**src/rtl/instruction_fetch.sv**
```systemverilog
// Instruction fetch: single-outstanding request to instruction memory feeding a
// 2-entry instruction buffer, with branch redirect and stale-response dropping.
`timescale 1ns/1ps

module instruction_fetch #(
   parameter logic [15:0] RESET_PC = 16'h0000,
   parameter int          DEPTH    = 2
) (
   input  logic        Clock,
   input  logic        ResetN,
   output logic        IMemReq,
   output logic [15:0] IMemAddr,
   input  logic        IMemAck,
   input  logic [15:0] IMemData,
   input  logic        BranchTaken,
   input  logic [15:0] BranchTarget,
   input  logic        InstrReady,
   output logic        InstrValid,
   output logic [15:0] Instr,
   output logic [15:0] InstrPC,
   output logic [3:0]  Opcode
);

   localparam int PTR_W = (DEPTH > 1) ? $clog2(DEPTH) : 1;
   localparam int CNT_W = $clog2(DEPTH + 1);
   localparam logic [CNT_W-1:0] FULL_COUNT = CNT_W'(DEPTH);

   typedef enum logic [1:0] {
      IDLE = 2'd0,
      REQ  = 2'd1,
      DROP = 2'd2
   } fetchStateT;

   fetchStateT       state, nextState;
   logic [15:0]      pc;
   logic [15:0]      staleAddr;
   logic [CNT_W-1:0] count;
   logic [CNT_W-1:0] countAfter;
   logic [PTR_W-1:0] rdPtr, wrPtr;
   logic [15:0]      bufInstr [DEPTH];
   logic [15:0]      bufPC    [DEPTH];
   logic             doPush;
   logic             doPop;

   // A branch flushes the buffer, so both the push and the occupancy outlook yield to it.
   assign doPop      = (count != '0) && InstrReady;
   assign doPush     = (state == REQ) && IMemAck && !BranchTaken;
   assign countAfter = BranchTaken ? '0 : (count + CNT_W'(doPush) - CNT_W'(doPop));

   // NOTE: sequential state uses non-blocking assignments so every register
   // samples pre-edge values regardless of process ordering.
   always_ff @(posedge Clock or negedge ResetN) begin
      if (!ResetN) state <= IDLE;
      else         state <= nextState;
   end

   always_comb begin
      // NOTE: default to holding state so no path through the case infers a latch.
      nextState = state;
      unique case (state)
         IDLE: if (countAfter < FULL_COUNT) nextState = REQ;
         REQ: begin
            if (BranchTaken)  nextState = IMemAck ? IDLE : DROP;
            else if (IMemAck) nextState = (countAfter < FULL_COUNT) ? REQ : IDLE;
         end
         DROP: if (IMemAck) nextState = IDLE;
         default: nextState = IDLE;
      endcase
   end

   // In DROP the PC already points at the branch target, so the address of the
   // abandoned request is presented from its own register until it is acked.
   always_comb begin
      IMemReq  = (state != IDLE);
      IMemAddr = (state == DROP) ? staleAddr : pc;
   end

   always_ff @(posedge Clock or negedge ResetN) begin
      if (!ResetN) begin
         pc        <= RESET_PC;
         staleAddr <= RESET_PC;
      end else begin
         if (BranchTaken) pc <= BranchTarget;
         else if (doPush) pc <= pc + 16'd1;
         if ((state == REQ) && BranchTaken && !IMemAck) staleAddr <= pc;
      end
   end

   // NOTE: the buffer entries are reset because the head drives Instr/InstrPC,
   // which must read zero while in reset.
   always_ff @(posedge Clock or negedge ResetN) begin
      if (!ResetN) begin
         count <= '0;
         rdPtr <= '0;
         wrPtr <= '0;
         for (int i = 0; i < DEPTH; i++) begin
            bufInstr[i] <= '0;
            bufPC[i]    <= '0;
         end
      end else if (BranchTaken) begin
         count <= '0;
         rdPtr <= '0;
         wrPtr <= '0;
      end else begin
         if (doPush) begin
            bufInstr[wrPtr] <= IMemData;
            bufPC[wrPtr]    <= pc;
            wrPtr           <= wrPtr + PTR_W'(1);
         end
         if (doPop) rdPtr <= rdPtr + PTR_W'(1);
         count <= countAfter;
      end
   end

   assign InstrValid = (count != '0);
   assign Instr      = bufInstr[rdPtr];
   assign InstrPC    = bufPC[rdPtr];
   assign Opcode     = Instr[15:12];

endmodule

```
**config.mk**
```make
export PLATFORM = asap7
export DESIGN_NAME = instruction_fetch
export DESIGN_NICKNAME = d
export VERILOG_FILES = /design/src/rtl/instruction_fetch.sv
export SDC_FILE = /design/constraint.sdc
export NUM_CORES = 1
export LEC_CHECK = 0
export BUFFER_PORTS_ARGS = -buffer_cell BUFx4_ASAP7_75t_R
export CORE_MARGIN = 1.2
export CORE_UTILIZATION = 58
export CORNER = WC
export DETAILED_ROUTE_END_ITERATION = 12
export GPL_TIMING_DRIVEN = 0
export PLACE_DENSITY = 0.87
export SKIP_LAST_GASP = 1
export SYNTH_ARGS = -nofsm -noshare
export SYNTH_HDL_FRONTEND = slang
export SYNTH_SLANG_ARGS = --single-unit
```
**constraint.sdc**
```tcl
# times in ps, capacitances in fF
create_clock -name Clock -period 500 [get_ports Clock]
set_input_delay 100 -clock Clock [delete_from_list [all_inputs] [get_ports Clock]]
set_output_delay 100 -clock Clock [all_outputs]
set_load 1 [all_outputs]
```
=== Word level (Yosys, flattened, before mapping) ===
Index checks and enable logic that the tools add are counted.

* Register bits after elaboration: 102
* Output and inout bits: 54
* Logic and storage cells: 68

* Mux-type cells: 26
* Reduce and logical (&&, ||, !) cells: 15
* Equality and inequality tests: 5
* $add $sub $neg: 5
* Bitwise operators: 3
* Order comparisons: 4

{| class="wikitable"
|+ Operator list
! operator !! count
|-
| 16-bit 2-to-1 mux || 10
|-
| 32-bit bitwise mux || 2
|-
| 16-bit by 1-bit adder with 16-bit output (second input constant) || 1
|-
| 16-bit demux with 1-bit select || 1
|-
| 2-bit 2-to-1 mux || 7
|-
| 2-bit nonzero test || 4
|-
| 1-bit logical AND || 6
|-
| 2-bit case mux with 3 select lines || 1
|-
| 1-bit 2-to-1 mux || 5
|-
| 2-bit >= comparator (second input constant) || 2
|-
| 2-bit inequality test (second input constant) || 2
|-
| 1-bit NOT with 2-bit output || 2
|-
| 3-bit inequality test (second input constant) || 1
|-
| 3-bit AND reduction || 1
|-
| 1-bit adder (second input constant) || 2
|-
| 2-bit by 1-bit adder with 2-bit output || 1
|-
| 2-bit by 1-bit == test with 1-bit output (second input constant) || 1
|-
| 2-bit == test (second input constant) || 1
|-
| 1-bit logical NOT || 2
|-
| 2-bit logical NOT || 1
|-
| 2-bit by 1-bit less-than comparator with 1-bit output (second input constant) || 1
|-
| 2-bit less-than comparator (second input constant) || 1
|-
| 2-bit AND reduction || 1
|-
| 2-bit by 1-bit subtractor with 2-bit output || 1
|-
| 1-bit NOT || 1
|}

=== Depth between registers and ports, before layout ===
Gate-level depths: netlist of the first run.

* Depth in word-level cells: 11
* Mapped depth: 7
* Gate-level depth less buffers: 4

=== Worst setup path before layout of the first run ===
No wires, ideal clock.

* Path type: reg2out
* Start: reg state[1]
* End: out IMemAddr[10]
* Arrival: 365.6 ps
* Path slack: 34.4 ps
* Stages on the path, launching flop included: 6
* Path through: DFFASRHQNx1 INVx1 BUFx2 NAND2x1 BUFx2 AOI21x1

* Longest elaborated chain between the ends: 2

{| class="wikitable"
|+ Ends and longest elaborated chain
! what !! RTL line !! text
|-
| from (decl) || 34 || <nowiki>fetchStateT state, nextState;</nowiki>
|-
| from (signal assigned) || 54 || <nowiki>else state <= nextState;</nowiki>
|-
| 2-bit == test || 75 || <nowiki>IMemAddr = (state == DROP) ? staleAddr : pc;</nowiki>
|-
| 16-bit 2-to-1 mux || 75 ||
|-
| to (decl) || 12 || <nowiki>output logic [15:0] IMemAddr,</nowiki>
|}

Every way passes these cells.

=== Worst setup path after layout of the first run ===
* Start: reg rdPtr
* End: out Opcode[3]

* Longest elaborated chain between the ends: 4

{| class="wikitable"
|+ Ends and longest elaborated chain
! what !! RTL line !! text
|-
| from (decl) || 39 || <nowiki>logic [PTR_W-1:0] rdPtr, wrPtr;</nowiki>
|-
| from (signal assigned) || 110 || <nowiki>if (doPop) rdPtr <= rdPtr + PTR_W'(1);</nowiki>
|-
| 1-bit NOT with 2-bit output (implied by the code) || 116 || <nowiki>assign Instr = bufInstr[rdPtr];</nowiki>
|-
| 16-bit 2-to-1 mux (implied by the code) (3 in a row) || 116 ||
|-
| to (decl) || 21 || <nowiki>output logic [3:0] Opcode</nowiki>
|}

Every way passes these cells. The select of a mux whose other input is x is not followed.

==> flow_summary.json, run 1 <==
{
  "outcome": "finished clean",
  "power.switching_uw": 234,
  "finalWorstSetupSlack_ps": 2.61,
  "final_core_util_pct": 75.4,
  "fin_crit_sh_pct": 99.5,
  "grt_pass1_vias": 5742,
  "dpl.hpwl_um": 1370,
  "max-vdd-ir-drop_mv": 3.35,
  "die_y_um": 14.2,
  "antenna_cells": 0,
  "wl_m3_um": 947,
  "yosys_warnings": 1,
  "drt-m2-wl_um": 590,
  "sw_frac_of_total_pct": 31.7,
  "gp_congestion": 0.580,
  "slew_headroom_pct": 14.4,
  "tightest_slew_ps": 274,
  "avgRoutedWirePerCell_um": 2.12,
  "core_um2": 136,
  "rsz0062_at_grt": "true",
  "synth_seq_area_share_pct": 48.0,
  "initial_core_util_pct": 59.3,
  "ff_latch_area_um2": 38.7,
  "ys.flop_type": "DFFASRHQNx1",
  "required_ps": 400,
  "power_frac_seq_pct": 43.8,
  "multi_input_area_um2": 35.7,
  "p_clk_share_pct": 15.1,
  "finalSetupViolations": 0,
  "instances_no_fill": 876,
  "slew_viol_final": 0,
  "yosysUniqueCellTypes": 29,
  "io_buffer_count": 90,
  "layout_min_cycle_time_ps": 497,
  "finalSetupTns_ps": 0,
  "drt_iter0_drc": 132,
  "clk_latency_ps": 98,
  "drive_above_1_share_pct": 35.2,
  "synth_comb_area_leader": "compound AO/OA/AOI/OAI gates",
  "max_clock_freq_mhz": 2010,
  "dieArea_um2": 201,
  "hp-class": "in -> async",
  "cts_tree": "done",
  "drt_pass1_iterations": 4,
  "r2r_cells": 8,
  "syn_avg_cell_area_um2": 0.142,
  "criticalPathCategory": "reg -> out",
  "powerDensity_mw_per_mm2": 7190,
  "async_reset_ff_share_pct": 100,
  "ys_ff_latch": 102,
  "synth-simple-area-share_pct": 20.4,
  "synthXorXnorAreaFrac_pct": 0.398,
  "arrival_ps": 397,
  "synth-compound-area-share_pct": 23.4,
  "htree_levels": 3,
  "totalWireLength_um": 1850,
  "internal_power_uw": 502,
  "postRouteAntennaNets": 0,
  "timing.hold.ws_ps": 18.5,
  "power.leakage_uw": 1.06,
  "die_x_um": 14.2,
  "cp-start-kind": "flip-flop",
  "combPwrFrac_pct": 41.0,
  "cp_max_fo": 10,
  "netlist_area_um2": 80.6,
  "syn_to_final_growth_pct": 27.3,
  "rows": 43,
  "cts_root_buf": "BUFx4",
  "cts_made_buffers": 9,
  "path_clk_slew_ps": 45,
  "grt_first_pass_wirelength_um": 2880,
  "vias": 6206,
  "overflow": 0,
  "place_ws_ps": -55.9,
  "clockBufferDepth": 2,
  "clock-sinks": 102,
  "wl_m4_um": 268,
  "nFillCells": 625,
  "clock_skew_ps": 7.36,
  "hold_viol_final": 0,
  "maxCapViolCount": 0,
  "via_per_inst": 7.08,
  "nNetsFinal": 822,
  "dp.cells": 846,
  "gr-usage-all-layers_pct": 11.4,
  "syn_inst": 566,
  "synthAdderAreaFrac_pct": 0,
  "io_pins": 91,
  "end_kind": "primary output",
  "grt_max_degree": 34,
  "route.detailed.drc": 0
}
[logic make-up (layout without fill, tap and decap cells)]
kind of cell	count (synthesis)	in the layout
xor gates and xnor gates	2	2
DFF	102	102
buffers and inverters	104	227
and+or+nand+nor	182	182
other	1	102
AOI/OAI and AO/OA	175	175
[cell type report]
cell class | instances | share of cell area [%]
multi-input combinational | 359 | 34.8
tie | 102 | 4.35
buffer | 47 | 5.00
inverter | 54 | 2.32
timing repair buffer | 110 | 11.6
tap | 86 | 2.44
clock buffer | 13 | 1.56
clock inverter | 3 | 0.270
sequential | 102 | 37.7
[flip-flops by register name (all words and copies together) (netlist names)]
name,cells
wrPtr,1
rdPtr,1
state,2
bufInstr,32
staleAddr,16
bufPC,32
pc,16
count,2
[power by group through the flow]
stage | logic (uW) | registers (uW) | clock network (uW)
2_1_floorplan | 197 | 323 | 0
3_3_place_gp | 284 | 327 | 0
3_5_place_dp | 290 | 329 | 0
4_1_cts | 299 | 323 | 112
5_1_grt | 317 | 327 | 118
6_report | 303 | 323 | 112
[worst max-delay path, cell delays in order (launching register included)]
cell and delay, ps:
DFFASRHQNx1 107, BUFx3 45, BUFx12f 32, NAND2x1 18
OA21x2 38, BUFx2 26, BUFx4 32
[worst paths after layout]
kind	to	slack, ps	startpoint
setup / recovery	Opcode[3]	3	rdPtr
hold / removal	bufInstr[19]	19	ResetN
setup reg to reg	bufInstr[26]	11	state[0]
hold reg to reg	staleAddr[15]	82	staleAddr[15]
max in group asynchronous	bufPC[7]	337	ResetN
min in group Clock	state[1]	22	IMemAck
[metrics by stage]
stage,total power (uW),area [um2]
3_5_place_dp,619,97.6
2_1_floorplan,519,85.0
4_1_cts,734,101
5_1_grt,763,103
6_report,737,103
3_3_place_gp,611,96.7
[per-layer routing]
| layer | part of all wire [%] | track usage, % | up-vias |
|---|---|---|---|
| M1 | - | - | 2233 |
| M5 | 2.5 | 2.97 | 0 |
| M7 | 0 | 0 | - |
| M6 | 0 | 0 | 0 |
| M3 | 51 | 23.9 | 557 |
| M2 | 32 | 25.5 | 3354 |
| M4 | 14 | 3.25 | 62 |
[cells in the mapped netlist, drive strengths merged, types with 2 or more instances]
| master | count | area [um2] |
|---|---|---|
| OR5 | 6 | 0.700 |
| OA211 | 2 | 0.233 |
| AOI21 | 44 | 5.13 |
| OR4 | 8 | 0.816 |
| DFFASRHQN | 102 | 38.7 |
| NOR3 | 2 | 0.321 |
| AND3 | 43 | 3.76 |
| AND5 | 3 | 0.350 |
| INV | 54 | 2.36 |
| OR2 | 10 | 0.875 |
| AND2 | 27 | 2.36 |
| XNOR2 | 2 | 0.321 |
| NOR2 | 22 | 1.92 |
| BUF | 50 | 3.88 |
| OA21 | 57 | 5.82 |
| AO32 | 6 | 0.700 |
| AO221 | 5 | 0.729 |
| AO21 | 48 | 4.20 |
| NAND2 | 54 | 4.72 |
| OR3 | 6 | 0.525 |
| OA31 | 3 | 0.656 |
| OAI21 | 7 | 0.816 |
[cells in the final DEF, fill, tap and decap left out, types with 7 or more instances in the layout]
master and instances:
DFFASRHQNx1 102, TIEHIx1 102, BUFx4 88, OA21x2 57, INVx1 53, NAND2x1 53, AO21x1 48, AOI21x1 44
AND3x1 43, BUFx2 39, AND2x2 27, NOR2x1 22, BUFx6f 14, BUFx4f 12, OR2x2 10, OR4x1 8
OAI21x1 7
[what timing repair did]
item | 4_1_cts | 5_1_grt
cloned | 0 | 2
pin swaps | 1 | 1
gates resized for setup | 28 | 30
endpoints found under the setup margin | 51 | 37
hold endpoints to repair | 18 | 0
hold buffers | 1 | 0
setup buffers | 13 | 1
Note: power is estimated with default switching activity, not from simulation.
==> inputs of run 2 (changes only) <==
Settings changed: CELL_PAD_IN_SITES_DETAIL_PLACEMENT from default to 1, CELL_PAD_IN_SITES_GLOBAL_PLACEMENT from default to 2, CORE_UTILIZATION 58 to 39.
==> run 2 against run 1 <==
Compared with the run above:
- routed wire length up 11%
- setup slack worse by 0.45 ps
- power up 1.8%
- clock skew up 1.3 ps
- via count down 0.95%
- clock power up 8%
- largest power group unchanged
- combinational power about the same
- cell count up 2.1%
- worst hold slack better by 1.0 ps
- first-iteration DRC count down 38%
- critical endpoint is now IMemAddr[8]
- count of clock-buffer cells in the layout up 2
==> flow_summary.json, run 2 (synthesized netlist as in run 1, its figures left out) <==
{
  "wl_m3_um": 1040,
  "max-vdd-ir-drop_mv": 2.19,
  "final_area_um2": 103,
  "clock_skew_ps": 8.62,
  "placed_area_um2": 98.0,
  "totalWireLength_um": 2070,
  "final_cell_mix": "DFFASRHQNx1 (102), TIEHIx1 (102), BUFx4 (86), OA21x2 (57), INVx1 (53)",
  "tightest_slew_ps": 131,
  "timing.hold.ws_ps": 19.5,
  "p_clk_share_pct": 16.2,
  "cts_tree": "done",
  "grt_first_pass_wirelength_um": 3230,
  "io_pins": 91,
  "crit_buf_inv": 4,
  "power.switching_uw": 234,
  "rsz0062_at_grt": "true",
  "hold_viol_final": 0,
  "dieArea_um2": 281,
  "grt_pass1_vias": 6039,
  "cp_cell_sequence": "INVx2 -> BUFx6f -> BUFx12f -> AND3x1 -> AOI21x1 -> BUFx4",
  "cp_top_family": "buffers and inverters",
  "overflow": 0,
  "finalSetupTns_ps": 0,
  "initial_core_util_pct": 40.1,
  "rows": 52,
  "clockBufferDepth": 2,
  "drt_pass1_iterations": 2,
  "finalSetupViolations": 0,
  "drt_iter0_drc": 82,
  "clk_latency_ps": 98,
  "powerDensity_mw_per_mm2": 7270,
  "cts_made_buffers": 9,
  "slew_viol_final": 0,
  "maxCapViolCount": 0,
  "core_um2": 201,
  "wl_m4_um": 201,
  "finalWorstSetupSlack_ps": 2.15,
  "power_frac_seq_pct": 43.2,
  "grt_max_degree": 48,
  "hp-class": "in -> reg",
  "sw_frac_of_total_pct": 31.2,
  "required_ps": 400,
  "cp_max_fo": 10,
  "route.detailed.drc": 0,
  "nNetsFinal": 822,
  "outcome": "finished clean",
  "combPwrFrac_pct": 40.6,
  "reg_top3": "bufInstr (32), bufPC (32)",
  "antenna_cells": 0,
  "drt-m2-wl_um": 779,
  "dpl.hpwl_um": 1570,
  "drive_above_1_share_pct": 35.7,
  "io_buffer_count": 90,
  "fin_crit_sh_pct": 99.6,
  "arrival_ps": 398,
  "syn_to_final_growth_pct": 28.1,
  "layout_min_cycle_time_ps": 498,
  "via_per_inst": 6.88,
  "internal_power_uw": 515,
  "criticalPathCategory": "reg -> out",
  "slew_headroom_pct": 59.1,
  "fin_total_pwr_uw": 751,
  "power.leakage_uw": 1.06,
  "cp-start-kind": "flip-flop",
  "clock-sinks": 102,
  "end_kind": "primary output",
  "gr-usage-all-layers_pct": 9.00,
  "htree_levels": 3,
  "place_ws_ps": -67.3,
  "crit_path_max_incr_delay_ps": 110,
  "vias": 6147,
  "cpMaxStageDelayCell": "DFFASRHQNx1",
  "die_y_um": 16.8,
  "die_x_um": 16.8,
  "postRouteAntennaNets": 0,
  "path_clk_slew_ps": 45,
  "max_clock_freq_mhz": 2010,
  "cts_root_buf": "BUFx4",
  "nFillCells": 1384,
  "gp_congestion": 0.546,
  "avgRoutedWirePerCell_um": 2.31
}
## run 2: cell count changes in the layout (fill, tap and decap cells not counted), moves of 2 or more
cell,delta
BUFx12f,-4
BUFx2,+3
BUFx3,-3
BUFx4,-2
BUFx4f,-2
BUFx6f,+6
BUFx8,+4
INVx5,-2
NAND2x1,-4
NAND2x2,+4
## run 2: what timing repair did
| item | 4_1_cts | 5_1_grt |
|---|---|---|
| pin swaps | 1 | 0 |
| gates resized for setup | 39 | 21 |
| endpoints found under the setup margin | 51 | 45 |
| cloned | 1 | 0 |
| hold buffers | 0 | 1 |
| setup buffers | 13 | 0 |
| endpoints found under the hold margin | 0 | 3 |
## run 2: power groups by stage
| stage | Combinational [uW] | Clock [uW] | Sequential, uW |
|---|---|---|---|
| 2_1_floorplan | 197 | 0 | 323 |
| 3_3_place_gp | 287 | 0 | 328 |
| 3_5_place_dp | 293 | 0 | 330 |
| 4_1_cts | 303 | 123 | 324 |
| 5_1_grt | 322 | 129 | 329 |
| 6_report | 305 | 121 | 325 |
## run 2: final timing paths
kind | cells past startpoint | end | startpoint | slack (ps)
worst max-delay path | 6 | IMemAddr[8] | state[1] | 2
worst min-delay path | 2 | state[1] | IMemAck | 20
worst max register to register | 8 | bufPC[8] | state[0] | 20
worst min register to register | 1 | bufPC[1] | bufPC[1] | 84
max in group asynchronous | 3 | bufPC[20] | ResetN | 358
min in group asynchronous | 2 | bufInstr[19] | ResetN | 25
## run 2: stage by stage
step | instances | util (%)
after floorplan | 667 | -
after global placement | 861 | 48.4
after detailed placement | 863 | 48.8
after CTS | 893 | 51.1
after global routing | 894 | 51.4
final | 894 | 51.4
## run 2: layer usage
layer,track usage (%),part of all wire (%),up-vias
M1,-,-,2233
M4,2.81,9.7,43
M2,20.2,38,3530
M7,0,0,-
M3,19.0,50,341
M5,1.78,2.1,0
M6,0,0,0
## run 2: worst reg2reg max path, stage delays in order, from the launching register on
cell	delay [ps]
DFFASRHQNx1	100
BUFx6f	36
BUFx6f	27
BUFx2	40
OR5x1	70
BUFx2	53
BUFx2	67
NAND2x1	26
OA21x2	34
## run 2: area by class of cell
class / count / area [um2] / area share [%]
clock buffer: 15 / 2.03 / 1.96
buffer: 50 / 4.99 / 4.83
clock inverter: 1 / 0.0729 / 0.0706
timing repair buffer: 107 / 11.7 / 11.3
inverter: 54 / 2.38 / 2.30
sequential: 102 / 38.7 / 37.4
tie: 102 / 4.46 / 4.32
tap: 104 / 3.03 / 2.94
multi-input combinational: 359 / 36.0 / 34.8
